==> src/rtl/conv_ctrl_pkg.sv <==
// Shared types and default geometry for the convolution sequencing controller.
package conv_ctrl_pkg;

  localparam int CC_N       = 64;
  localparam int CC_M       = 33;
  localparam int CC_RD_LAT  = 1;
  localparam int CC_NOUT    = CC_N - CC_M + 1;
  localparam int CC_OUT_LAT = CC_M + CC_RD_LAT + 1;

  typedef enum logic [1:0] {
    ST_LOAD    = 2'd0,
    ST_COMPUTE = 2'd1,
    ST_DRAIN   = 2'd2,
    ST_OUTPUT  = 2'd3
  } ctrl_state_e;

endpackage

==> src/rtl/conv_ctrl_delay.sv <==
// Fixed-depth shift register that aligns issue flags with operands leaving the memories.
module conv_ctrl_delay #(
  parameter int DEPTH = 1,
  parameter int WIDTH = 2
) (
  input  logic             clk,
  input  logic             reset,
  input  logic [WIDTH-1:0] din,
  output logic [WIDTH-1:0] dout
);

  logic [WIDTH-1:0] stage_r [DEPTH];

  // Shift the flags one stage per cycle; reset flushes every stage.
  always_ff @(posedge clk or posedge reset) begin
    if (reset) begin
      for (int i = 0; i < DEPTH; i++) begin
        stage_r[i] <= '0;
      end
    end else begin
      stage_r[0] <= din;
      for (int i = 1; i < DEPTH; i++) begin
        stage_r[i] <= stage_r[i-1];
      end
    end
  end

  assign dout = stage_r[DEPTH-1];

endmodule

==> src/rtl/conv_ctrl_64_33.sv <==
// Sequencing controller for a 64-input, 33-tap convolution datapath: loads x,
// walks k/m through every output's MAC sequence and hands each y downstream.
module conv_ctrl_64_33
  import conv_ctrl_pkg::*;
#(
  parameter int N      = CC_N,
  parameter int M      = CC_M,
  parameter int RD_LAT = CC_RD_LAT,
  parameter int AW     = $clog2(N)
) (
  input  logic          clk,
  input  logic          reset,
  input  logic          s_valid_x,
  output logic          s_ready_x,
  output logic          m_valid_y,
  input  logic          m_ready_y,
  output logic          wr_en_x,
  output logic [AW-1:0] addr_x,
  output logic [AW-1:0] addr_f,
  output logic          clear_acc,
  output logic          en_acc,
  output logic          ld_y
);

  ctrl_state_e   state_r, state_s;
  logic [AW-1:0] load_cnt_r, load_cnt_s;
  logic [AW-1:0] k_r, k_s;
  logic [AW-1:0] m_r, m_s;
  logic [AW-1:0] addr_x_hold_r, addr_f_hold_r;
  logic          issue_s, first_s;
  logic [1:0]    pipe_out_s;

  // State, counters and address hold registers.
  always_ff @(posedge clk or posedge reset) begin
    if (reset) begin
      state_r       <= ST_LOAD;
      load_cnt_r    <= '0;
      k_r           <= '0;
      m_r           <= '0;
      addr_x_hold_r <= '0;
      addr_f_hold_r <= '0;
    end else begin
      state_r       <= state_s;
      load_cnt_r    <= load_cnt_s;
      k_r           <= k_s;
      m_r           <= m_s;
      addr_x_hold_r <= addr_x;
      addr_f_hold_r <= addr_f;
    end
  end

  // Next-state, counter updates and per-cycle control decode.
  always_comb begin
    state_s    = state_r;
    load_cnt_s = load_cnt_r;
    k_s        = k_r;
    m_s        = m_r;
    issue_s    = 1'b0;
    first_s    = 1'b0;
    wr_en_x    = 1'b0;
    ld_y       = 1'b0;
    addr_x     = addr_x_hold_r;
    addr_f     = addr_f_hold_r;
    case (state_r)
      ST_LOAD: begin
        addr_x  = load_cnt_r;
        wr_en_x = s_valid_x;
        if (s_valid_x) begin
          if (load_cnt_r == AW'(N - 1)) begin
            state_s    = ST_COMPUTE;
            load_cnt_s = '0;
            k_s        = '0;
            m_s        = '0;
          end else begin
            load_cnt_s = load_cnt_r + AW'(1);
          end
        end else begin
          load_cnt_s = load_cnt_r;
        end
      end
      ST_COMPUTE: begin
        issue_s = 1'b1;
        first_s = (m_r == '0);
        addr_x  = k_r + m_r;
        addr_f  = m_r;
        if (m_r == AW'(M - 1)) begin
          state_s = ST_DRAIN;
          m_s     = '0;
        end else begin
          m_s = m_r + AW'(1);
        end
      end
      ST_DRAIN: begin
        // m doubles as the drain counter; the last tap's update lands this cycle.
        if (m_r == AW'(RD_LAT - 1)) begin
          ld_y    = 1'b1;
          state_s = ST_OUTPUT;
          m_s     = '0;
        end else begin
          m_s = m_r + AW'(1);
        end
      end
      ST_OUTPUT: begin
        if (m_ready_y) begin
          if (k_r == AW'(N - M)) begin
            state_s = ST_LOAD;
            k_s     = '0;
          end else begin
            state_s = ST_COMPUTE;
            k_s     = k_r + AW'(1);
          end
        end else begin
          state_s = ST_OUTPUT;
        end
      end
      default: begin
        state_s = ST_LOAD;
      end
    endcase
  end

  assign s_ready_x = (state_r == ST_LOAD);
  assign m_valid_y = (state_r == ST_OUTPUT);

  conv_ctrl_delay #(
    .DEPTH (RD_LAT),
    .WIDTH (2)
  ) u_delay (
    .clk   (clk),
    .reset (reset),
    .din   ({issue_s, first_s}),
    .dout  (pipe_out_s)
  );

  assign en_acc    = pipe_out_s[1];
  assign clear_acc = pipe_out_s[1] & pipe_out_s[0];

endmodule

==> config.mk <==
export PLATFORM = asap7
export DESIGN_NAME = conv_ctrl_64_33
export DESIGN_NICKNAME = d
export VERILOG_FILES = /design/src/rtl/conv_ctrl_pkg.sv /design/src/rtl/conv_ctrl_delay.sv /design/src/rtl/conv_ctrl_64_33.sv
export SDC_FILE = /design/constraint.sdc
export NUM_CORES = 1
export LEC_CHECK = 0
export BUFFER_PORTS_ARGS = -buffer_cell BUFx2_ASAP7_75t_R
export CORE_UTILIZATION = 50
export CORNER = BC
export CTS_BUF_LIST = BUFx8_ASAP7_75t_R BUFx16f_ASAP7_75t_R
export CTS_CLUSTER_DIAMETER = 30
export DETAILED_ROUTE_END_ITERATION = 10
export GPL_TIMING_DRIVEN = 0
export PLACE_DENSITY = 0.71
export SYNTH_ARGS = -nofsm -noshare
export SYNTH_HDL_FRONTEND = slang
export SYNTH_SLANG_ARGS = --single-unit
==> constraint.sdc <==
# times in ps, capacitances in fF
create_clock -name clk -period 630 [get_ports clk]
set_input_delay 126 -clock clk [delete_from_list [all_inputs] [get_ports clk]]
set_output_delay 126 -clock clk [all_outputs]
set_load 2 [all_outputs]
==> results.cfg, run 1 <==
[outcome]
status = complete, no violations

[logic_synthesis]
synthDominantCellAreaShare_pct = 43.9
async_reset_ff_share_pct = 100
synth_largest_area_cell = DFFASRHQNx1
post-synth-top-count-cell = DFFASRHQNx1
syn_inst = 191
synth_common_cells = 34 x DFFASRHQNx1, 20 x INVx1, 14 x NAND2x1
ys_warn_count = 1
synth_seq_cells = 34
syn_area_um2 = 29.4
synthFlopType = DFFASRHQNx1
synth_area_leaders = DFFASRHQNx1 44%, XOR2x2 5.5%, NAND2x1 4.2%, XNOR2x2 3.8%, AO21x1 3.3%
synth.distinct_cells = 39
syn_avg_cell_area_um2 = 0.154
synth_seq_area_share_pct = 43.9

[job]
maxCapViolations = 0

[power_and_ir_drop]
switchingPower_uw = 198
seq_power_share_pct = 29.7
combPwrFrac_pct = 56.4
switching_share_pct = 37.6
total_power_uw = 527
power.density_nw_per_um2 = 15000
vdd_drop_max_v = 0.00231
clkPwrFrac_pct = 13.9
internal_power_uw = 329
p_leak_nw = 18.3

[hold_path]
whs_path_depth = 1
holdCritPathClass = reg -> reg
hp-start = addr_f_hold_r[2]
hold_path_end = addr_f_hold_r[2]

[clock_tree]
cts.path.max_buffers = 2
cts.clk_slew.worst_paths_ps = 13
clk_latency_ps = 36
cts.sinks = 34
cts_setup_buffers = 0
cts_buffers = 5
h-tree-depth = 2
hold_buffers = 0
cts-root-buf = BUFx8
cts_tree = built
cts_resized = 0

[sta]
skew_ps = 2.18
tns_ps = 0
worst_pin_slew_ps = 215
slew_headroom_pct = 32.9
rsz0062_at_grt = no
setup_viol_count_final = 0
hold_slack_ps = 37.7
final_hold_viol_count = 0
fmax_ghz = 2.66
fin_crit_sh_pct = 59.7
period_needed_ps = 376
finalMaxSlewViolations = 0

[drt]
viasPerCell = 6.30
antenna_left = 0
drt-wirelength-per-cell_um = 1.62
totalWireLength_um = 501
firstDrtPassIters = 3
vias = 1948
drc = 0
drt_iter0_drc = 49

[layout]
drive_gt1_share_pct = 38.7
antenna_cells = 0
post-route-util_pct = 61.0
syn_to_final_growth_pct = 19.6
final_nets = 257

[die]
die_w_um = 9.66
core_area_um2 = 57.6
fp.dieH_um = 9.66
die-area_um2 = 93.3
placementRows = 28
top_level_ports = 22
initial_core_util_pct = 51.0

[worst_setup_path]
startpoint_type = flop
arrival_ps = 250
reg2reg_to = addr_x_hold_r[2]
cp-startpoint = m_r[0]
cp_data_required_time_ps = 504
critical_path_class = reg -> out
worstRegToRegCells = 7
r2r_start = m_r[0]
r2r_slack_ps = 419
endpoint_kind = output pin
critPathMaxFanout = 8

[global_routing]
groute.usage.overall_pct = 7.23
grt_max_degree = 35
grt_pass1_vias = 1750
gr-total-overflow = 0
grt_pass1_wl_um = 816

[place]
dp_hpwl_um = 373
place_congestion = 0.543
portBuffers = 21
[routing by layer]
metal | vias to the layer above | wire (um) | GRT usage, %
M7 | - | 0 | 0
M6 | 0 | 0 | 0
M5 | 0 | 17 | 2.22
M4 | 19 | 42 | 2.45
M3 | 91 | 239 | 13.6
M2 | 1115 | 201 | 17.2
M1 | 723 | - | -
[flip-flops by register name, indices dropped and copies added (netlist names)]
| signal | count |
|---|---|
| addr_f_hold_r | 6 |
| addr_x_hold_r | 6 |
| k_r | 6 |
| load_cnt_r | 6 |
| m_r | 6 |
| state_r | 2 |
| u_delay.dout | 2 |
[area by class of cell]
| type | instances | area (um2) |
|---|---|---|
| inverters | 22 | 0.991 |
| plain buffers | 11 | 1.20 |
| fillers | 318 | 22.5 |
| repair buffers | 21 | 1.53 |
| well taps | 56 | 1.63 |
| multi-input cells | 123 | 14.2 |
| tie cells | 34 | 1.49 |
| flip-flops and latches | 34 | 12.9 |
| clock buffers | 6 | 1.05 |
| clock inverters | 2 | 0.102 |
[power groups by stage]
stage / combinational, mW / sequential [mW] / clock (mW)
floorplan: 0.247 / 0.154 / 0
global placement: 0.295 / 0.158 / 0
detailed placement: 0.297 / 0.158 / 0
CTS: 0.298 / 0.156 / 0.0735
global route: 0.309 / 0.158 / 0.0760
finish: 0.297 / 0.156 / 0.0734
[cells in the final DEF (no fill, tap or decap), drive strengths merged, types with 2 or more instances in the layout]
cell type   n
BUF        38
DFFASRHQN  34
TIEHI      34
INV        24
NAND2      15
AO21       11
XOR2       10
AND3       10
AND2        8
OR3         8
OR2         8
XNOR2       7
OA21        7
OA211       5
NOR2        5
AOI21       5
OR4         5
OAI21       4
OA31        2
AO222       2
AND5        2
[stage by stage]
stage	setup slack [ps]	std cells	area, um2
2_1_floorplan	311	224	30.8
3_3_place_gp	294	301	34.0
3_5_place_dp	293	301	34.0
4_1_cts	254	309	35.1
5_1_grt	248	309	35.1
6_report	254	309	35.1
[how the worst max path moves through the flow]
stage / end / cells after the start
2_1_floorplan: addr_x[2] / 7
3_3_place_gp: addr_x[2] / 8
3_5_place_dp: addr_x[2] / 8
4_1_cts: addr_x[2] / 8
5_1_grt: addr_x[2] / 8
6_report: addr_x[2] / 8
[worst max-delay path: stages, from the launching register on]
cell,delay [ps]
DFFASRHQNx1,39
BUFx3,20
OR2x2,21
FAx1,22
XOR2x2,33
XNOR2x2,24
AO222x2,28
INVx1,8
BUFx2,16
[kinds of logic after synthesis]
family | count (synthesis) | share of synthesized area [%]
AO/OA/AOI/OAI | 41 | 17.1
XOR/XNOR | 17 | 9.29
AND/OR/NAND/NOR | 63 | 21.0
buffers and inverters | 33 | 7.45
adder cells (fa/ha/maj) | 2 | 1.14
flip-flops | 34 | 43.9
other | 1 | 0.149
(Power assumes the default switching activity.)
==> inputs of run 2 (changes only) <==
Settings changed: ABC_AREA set to 1.
Clock period 630 ps to 360 ps, I/O delays scaled along.
==> run 2 against run 1 <==
Against the previous run: register-to-register slack got worse by 250 ps; area after synthesis grew 4.7%; hold slack improved by 7.2 ps; clock skew shrank 0.090 ps; critical path type unchanged.
==> results.cfg, run 2 <==
[logic_synthesis]
syn_area_um2 = 30.7
ys_warn_count = 1
synth_area_leaders = DFFASRHQNx1 42%, XOR2x2 7.8%, OAI21x1 5.7%, NOR2x1 5.4%, AOI21x1 3.8%
synth_common_cells = 34 x DFFASRHQNx1, 25 x INVx1, 19 x NOR2x1
post-synth-top-count-cell = DFFASRHQNx1
syn_avg_cell_area_um2 = 0.145
syn_inst = 212
synth_seq_area_share_pct = 41.9
async_reset_ff_share_pct = 100
synthFlopType = DFFASRHQNx1
synth_seq_cells = 34
synthDominantCellAreaShare_pct = 41.9
synth.distinct_cells = 33
synth_largest_area_cell = DFFASRHQNx1

[die]
initial_core_util_pct = 52.3
core_area_um2 = 58.8
fp.dieH_um = 9.84
die_w_um = 9.84
top_level_ports = 22
placementRows = 28
die-area_um2 = 96.8

[sta]
finalMaxSlewViolations = 0
fmax_ghz = 3.30
slew_headroom_pct = 34.1
fin_crit_sh_pct = 84.2
skew_ps = 2.09
rsz0062_at_grt = no
setup_viol_count_final = 0
final_hold_viol_count = 0
worst_pin_slew_ps = 211
period_needed_ps = 303
tns_ps = 0

[outcome]
status = complete, no violations

[drt]
totalWireLength_um = 501
dr_wl_m3_um = 250
wl_m4_um = 28
viasPerCell = 5.89
drt_iter0_drc = 34
drc = 0
top_layer = M5
drt-wirelength-per-cell_um = 1.52
wl_m2_um = 209
antenna_left = 0
vias = 1943
firstDrtPassIters = 2

[place]
portBuffers = 21
place_congestion = 0.528
dp_hpwl_um = 398
dpl_cell_area_um2 = 35.3

[clock_tree]
cts_resized = 0
cts_tree = built
clk_latency_ps = 36
cts.sinks = 34
h-tree-depth = 2
cts_buffers = 5
cts.clk_slew.worst_paths_ps = 11
cts.path.max_buffers = 2
cts-root-buf = BUFx8
cts_setup_buffers = 0
hold_buffers = 0

[job]
maxCapViolations = 0

[layout]
antenna_cells = 0
final_cell_mix = 34 x DFFASRHQNx1, 34 x TIEHIx1, 31 x BUFx2
post-route-util_pct = 62.1
drive_gt1_share_pct = 32.5
final_nets = 278
syn_to_final_growth_pct = 18.7
fin_area_um2 = 36.5

[global_routing]
grt_max_degree = 35
groute.usage.overall_pct = 6.93
gr-total-overflow = 0
grt_pass1_vias = 1832
grt_pass1_wl_um = 871

[hold_path]
whs_path_depth = 2
holdCritPathClass = reg -> reg

[power_and_ir_drop]
p_leak_nw = 18.4
power.density_nw_per_um2 = 24400
vdd_drop_max_v = 0.00477

[worst_setup_path]
cp_data_required_time_ps = 288
arrival_ps = 231
endpoint_kind = output pin
critPathMaxFanout = 9
critical_path_class = reg -> out
startpoint_type = flop
worstRegToRegCells = 7
run 2: cell types whose count changed after synthesis, moves of 6 or more:
cell,change
NOR2x2,+6
OAI21x1,+11
OAI22x1,+6
OR3x1,-7
NOR2x1,+14
BUFx2,+6
run 2: final cells by class:
type                    instances  area [um2]
clock buffers                   6        1.05
repair buffers                 21        1.53
multi-input cells             134        15.3
plain buffers                  13        1.08
flip-flops and latches         34        12.9
well taps                      56        1.63
fillers                       322        22.3
inverters                      30        1.43
clock inverters                 2       0.102
tie cells                      34        1.49
run 2: final timing paths:
check | startpoint | endpoint | slack (ps)
worst max-delay path | m_r[0] | addr_x[2] | 57
worst min-delay path | addr_f_hold_r[0] | addr_f_hold_r[0] | 45
worst max register to register | m_r[0] | addr_x_hold_r[2] | 168
worst min register to register | addr_f_hold_r[0] | addr_f_hold_r[0] | 45
max in group asynchronous | reset | state_r[0] | 240
min in group asynchronous | reset | addr_f_hold_r[4] | 91
run 2: logic make-up after synthesis:
logic type      after synthesis  synth area share [%]
xor+xnor                     19                  9.91
simple gates                 60                  19.0
compound gates               53                  19.8
fa+ha+maj                     2                  1.09
other cells                   1                 0.142
buf+inv                      43                  8.16
flops                        34                  41.9
run 2: per-stage QoR:
stage / hold slack, ps / power (mW) / cells / setup WS [ps]
2_1_floorplan: 46.0 / 0.683 / 245 / 116
3_3_place_gp: 44.0 / 0.766 / 322 / 96.3
3_5_place_dp: 44.6 / 0.771 / 322 / 95.3
4_1_cts: 44.8 / 0.897 / 330 / 55.9
5_1_grt: 45.7 / 0.925 / 330 / 47.0
6_report: 44.9 / 0.891 / 330 / 57.0
run 2: layer usage:
layer | GRT usage (%) | vias to the layer above
M1 | - | 757
M2 | 15.8 | 1102
M3 | 14.0 | 65
M4 | 2.04 | 19
M5 | 2.04 | 0
M6 | 0 | 0
M7 | 0 | -
run 2: power breakdown:
group / internal [mW] / switching, mW
combinational: 0.226 / 0.309
sequential: 0.200 / 0.0305
clock: 0.0766 / 0.0491
run 2: critical path: stages (launching register included):
cell	delay (ps)
DFFASRHQNx1	38
BUFx2	26
OR2x2	23
FAx1	23
INVx1	17
XOR2x2	28
AOI22x1	7
OA21x2	16
BUFx2	16
==> inputs of run 3 (changes only) <==
Settings changed: PLACE_DENSITY 0.71 to 0.73.
Clock period 360 ps to 250 ps, I/O delays scaled along.
==> run 3 against run 2 <==
Against the previous run: the run now ends with negative setup slack unresolved; count of clock-buffer cells in the layout up 2; utilization increased by 2.5 points; flip-flop and latch count unchanged; sequential share of layout area shrank 1.3 points; via count shrank 0.82%; clock power up 70%; non-clock buffer count grew 9; final cell count increased by 2.7%; hold slack got worse by 4.7 ps; largest power group unchanged; highest routed layer unchanged.
==> results.cfg, run 3 (same netlist as run 2, synthesis figures left out) <==
[layout]
finalNonFillerCells = 339
drive_gt1_share_pct = 35.7
antenna_cells = 0
final_cell_mix = 34 x DFFASRHQNx1, 34 x TIEHIx1, 25 x INVx1
fin_area_um2 = 37.9
final_nets = 287
post-route-util_pct = 64.5
fill_cells = 334
syn_to_final_growth_pct = 23.4

[clock_tree]
cts-root-buf = BUFx8
hold_buffers = 0
cts_tree = built
cts.clk_slew.worst_paths_ps = 11
cts.path.max_buffers = 2
clk_latency_ps = 36
h-tree-depth = 2
cts_buffers = 5
cts.sinks = 34

[sta]
finalMaxSlewViolations = 0
final_hold_viol_count = 0
slew_headroom_pct = 35.3
worst_pin_slew_ps = 207
setup_viol_count_final = 2
fmax_ghz = 3.96
tns_ps = -3.98
worst_slack_ps = -2.33
fin_crit_sh_pct = 101
skew_ps = 2.01
rsz0062_at_grt = yes
period_needed_ps = 252

[power_and_ir_drop]
switchingPower_uw = 573
clkPwrFrac_pct = 15.6
internal_power_uw = 802
switching_share_pct = 41.7
seq_power_share_pct = 24.3
vdd_drop_max_v = 0.00776
p_leak_nw = 20.3
combPwrFrac_pct = 60.1
power.density_nw_per_um2 = 36200

[worst_setup_path]
cp_data_required_time_ps = 200
crit_buf_inv = 2
r2r_start = m_r[1]
critical_path_class = reg -> out
cp_top_family = flip-flops
worstRegToRegCells = 6
worstPathCellList = OR2x2 -> FAx1 -> INVx1 -> XOR2x2 -> AOI22x1 -> OA21x2 -> BUFx3
reg2reg_to = state_r[0]
critPathMaxFanout = 2
cp-startpoint = k_r[0]
r2r_slack_ps = 67
arrival_ps = 202
endpoint_kind = output pin
cp_slowest_cell = DFFASRHQNx1
max_stage_delay_ps = 43
startpoint_type = flop

[die]
initial_core_util_pct = 52.3
die-area_um2 = 96.8
placementRows = 28
fp.dieH_um = 9.84
core_area_um2 = 58.8
die_w_um = 9.84
top_level_ports = 22

[drt]
wl_m2_um = 210
drc = 0
drt_iter0_drc = 34
wl_m4_um = 28
viasPerCell = 5.68
firstDrtPassIters = 2
dr_wl_m3_um = 255
totalWireLength_um = 507
antenna_left = 0
vias = 1927
drt-wirelength-per-cell_um = 1.50

[hold_path]
whs_path_depth = 3
hp-start = m_ready_y
holdCritPathClass = in -> reg
hold_path_end = k_r[0]

[outcome]
status = finished, violations left
violations = negative setup slack

[global_routing]
groute.usage.overall_pct = 6.64
grt_max_degree = 35
grt_pass1_wl_um = 823
grt_pass1_vias = 1789
gr-total-overflow = 0

[place]
place_congestion = 0.526
dp_hpwl_um = 398
dpl_cell_area_um2 = 35.3
dp.cells = 322
portBuffers = 21

[job]
maxCapViolations = 0
==> run 3: per-stage QoR <==
step	hold WS (ps)	total power [mW]	worst slack, ps
2_1_floorplan	46.0	0.984	28.4
3_3_place_gp	43.7	1.10	7.88
3_5_place_dp	44.8	1.11	6.03
4_1_cts	40.0	1.36	-15.0
5_1_grt	41.0	1.42	-11.0
6_report	40.3	1.37	-2.33
==> run 3: worst max-delay path by stage <==
stage                     end  slack, ps  cells past startpoint
floorplan           addr_x[2]         28                      7
global placement    addr_x[2]          8                      8
detailed placement  addr_x[2]          6                      8
CTS                 addr_x[2]        -15                      8
global route        addr_x[2]        -11                      7
finish              addr_x[2]         -2                      7
==> run 3: final cells by class <==
class | instances | area (um2) | share of cell area, %
multi-input cells | 134 | 15.4 | 40.6
flip-flops and latches | 34 | 12.9 | 34.0
repair buffers | 32 | 2.58 | 6.80
well taps | 56 | 1.63 | 4.30
tie cells | 34 | 1.49 | 3.92
inverters | 30 | 1.46 | 3.84
clock buffers | 8 | 1.40 | 3.69
plain buffers | 11 | 1.08 | 2.84
==> run 3: what timing repair did <==
action,CTS,global route
pin swaps,5,6
setup buffers,4,7
cloned,0,0
resized for setup,12,4
setup endpoints to repair,8,9
==> run 3: power groups by stage <==
| stage | clock network [mW] | registers [mW] | logic (mW) |
|---|---|---|---|
| after floorplan | 0 | 0.330 | 0.654 |
| after global placement | 0 | 0.335 | 0.767 |
| after detailed placement | 0 | 0.336 | 0.772 |
| after CTS | 0.216 | 0.334 | 0.813 |
| after global routing | 0.222 | 0.339 | 0.863 |
| final | 0.214 | 0.334 | 0.827 |
==> run 3: layer usage <==
| layer | global-route usage [%] | vias up | part of all wire [%] |
|---|---|---|---|
| M1 | - | 775 | - |
| M2 | 15.0 | 1070 | 41 |
| M3 | 13.5 | 66 | 50 |
| M4 | 2.00 | 16 | 5.5 |
| M5 | 1.78 | 0 | 2.6 |
| M6 | 0 | 0 | 0 |
| M7 | 0 | - | 0 |
==> run 3: worst min-delay path: cells and delay by family <==
| family | cells | cell delay [ps] |
|---|---|---|
| buffers and inverters | 1 | 12 |
| AO/OA/AOI/OAI | 2 | 25 |
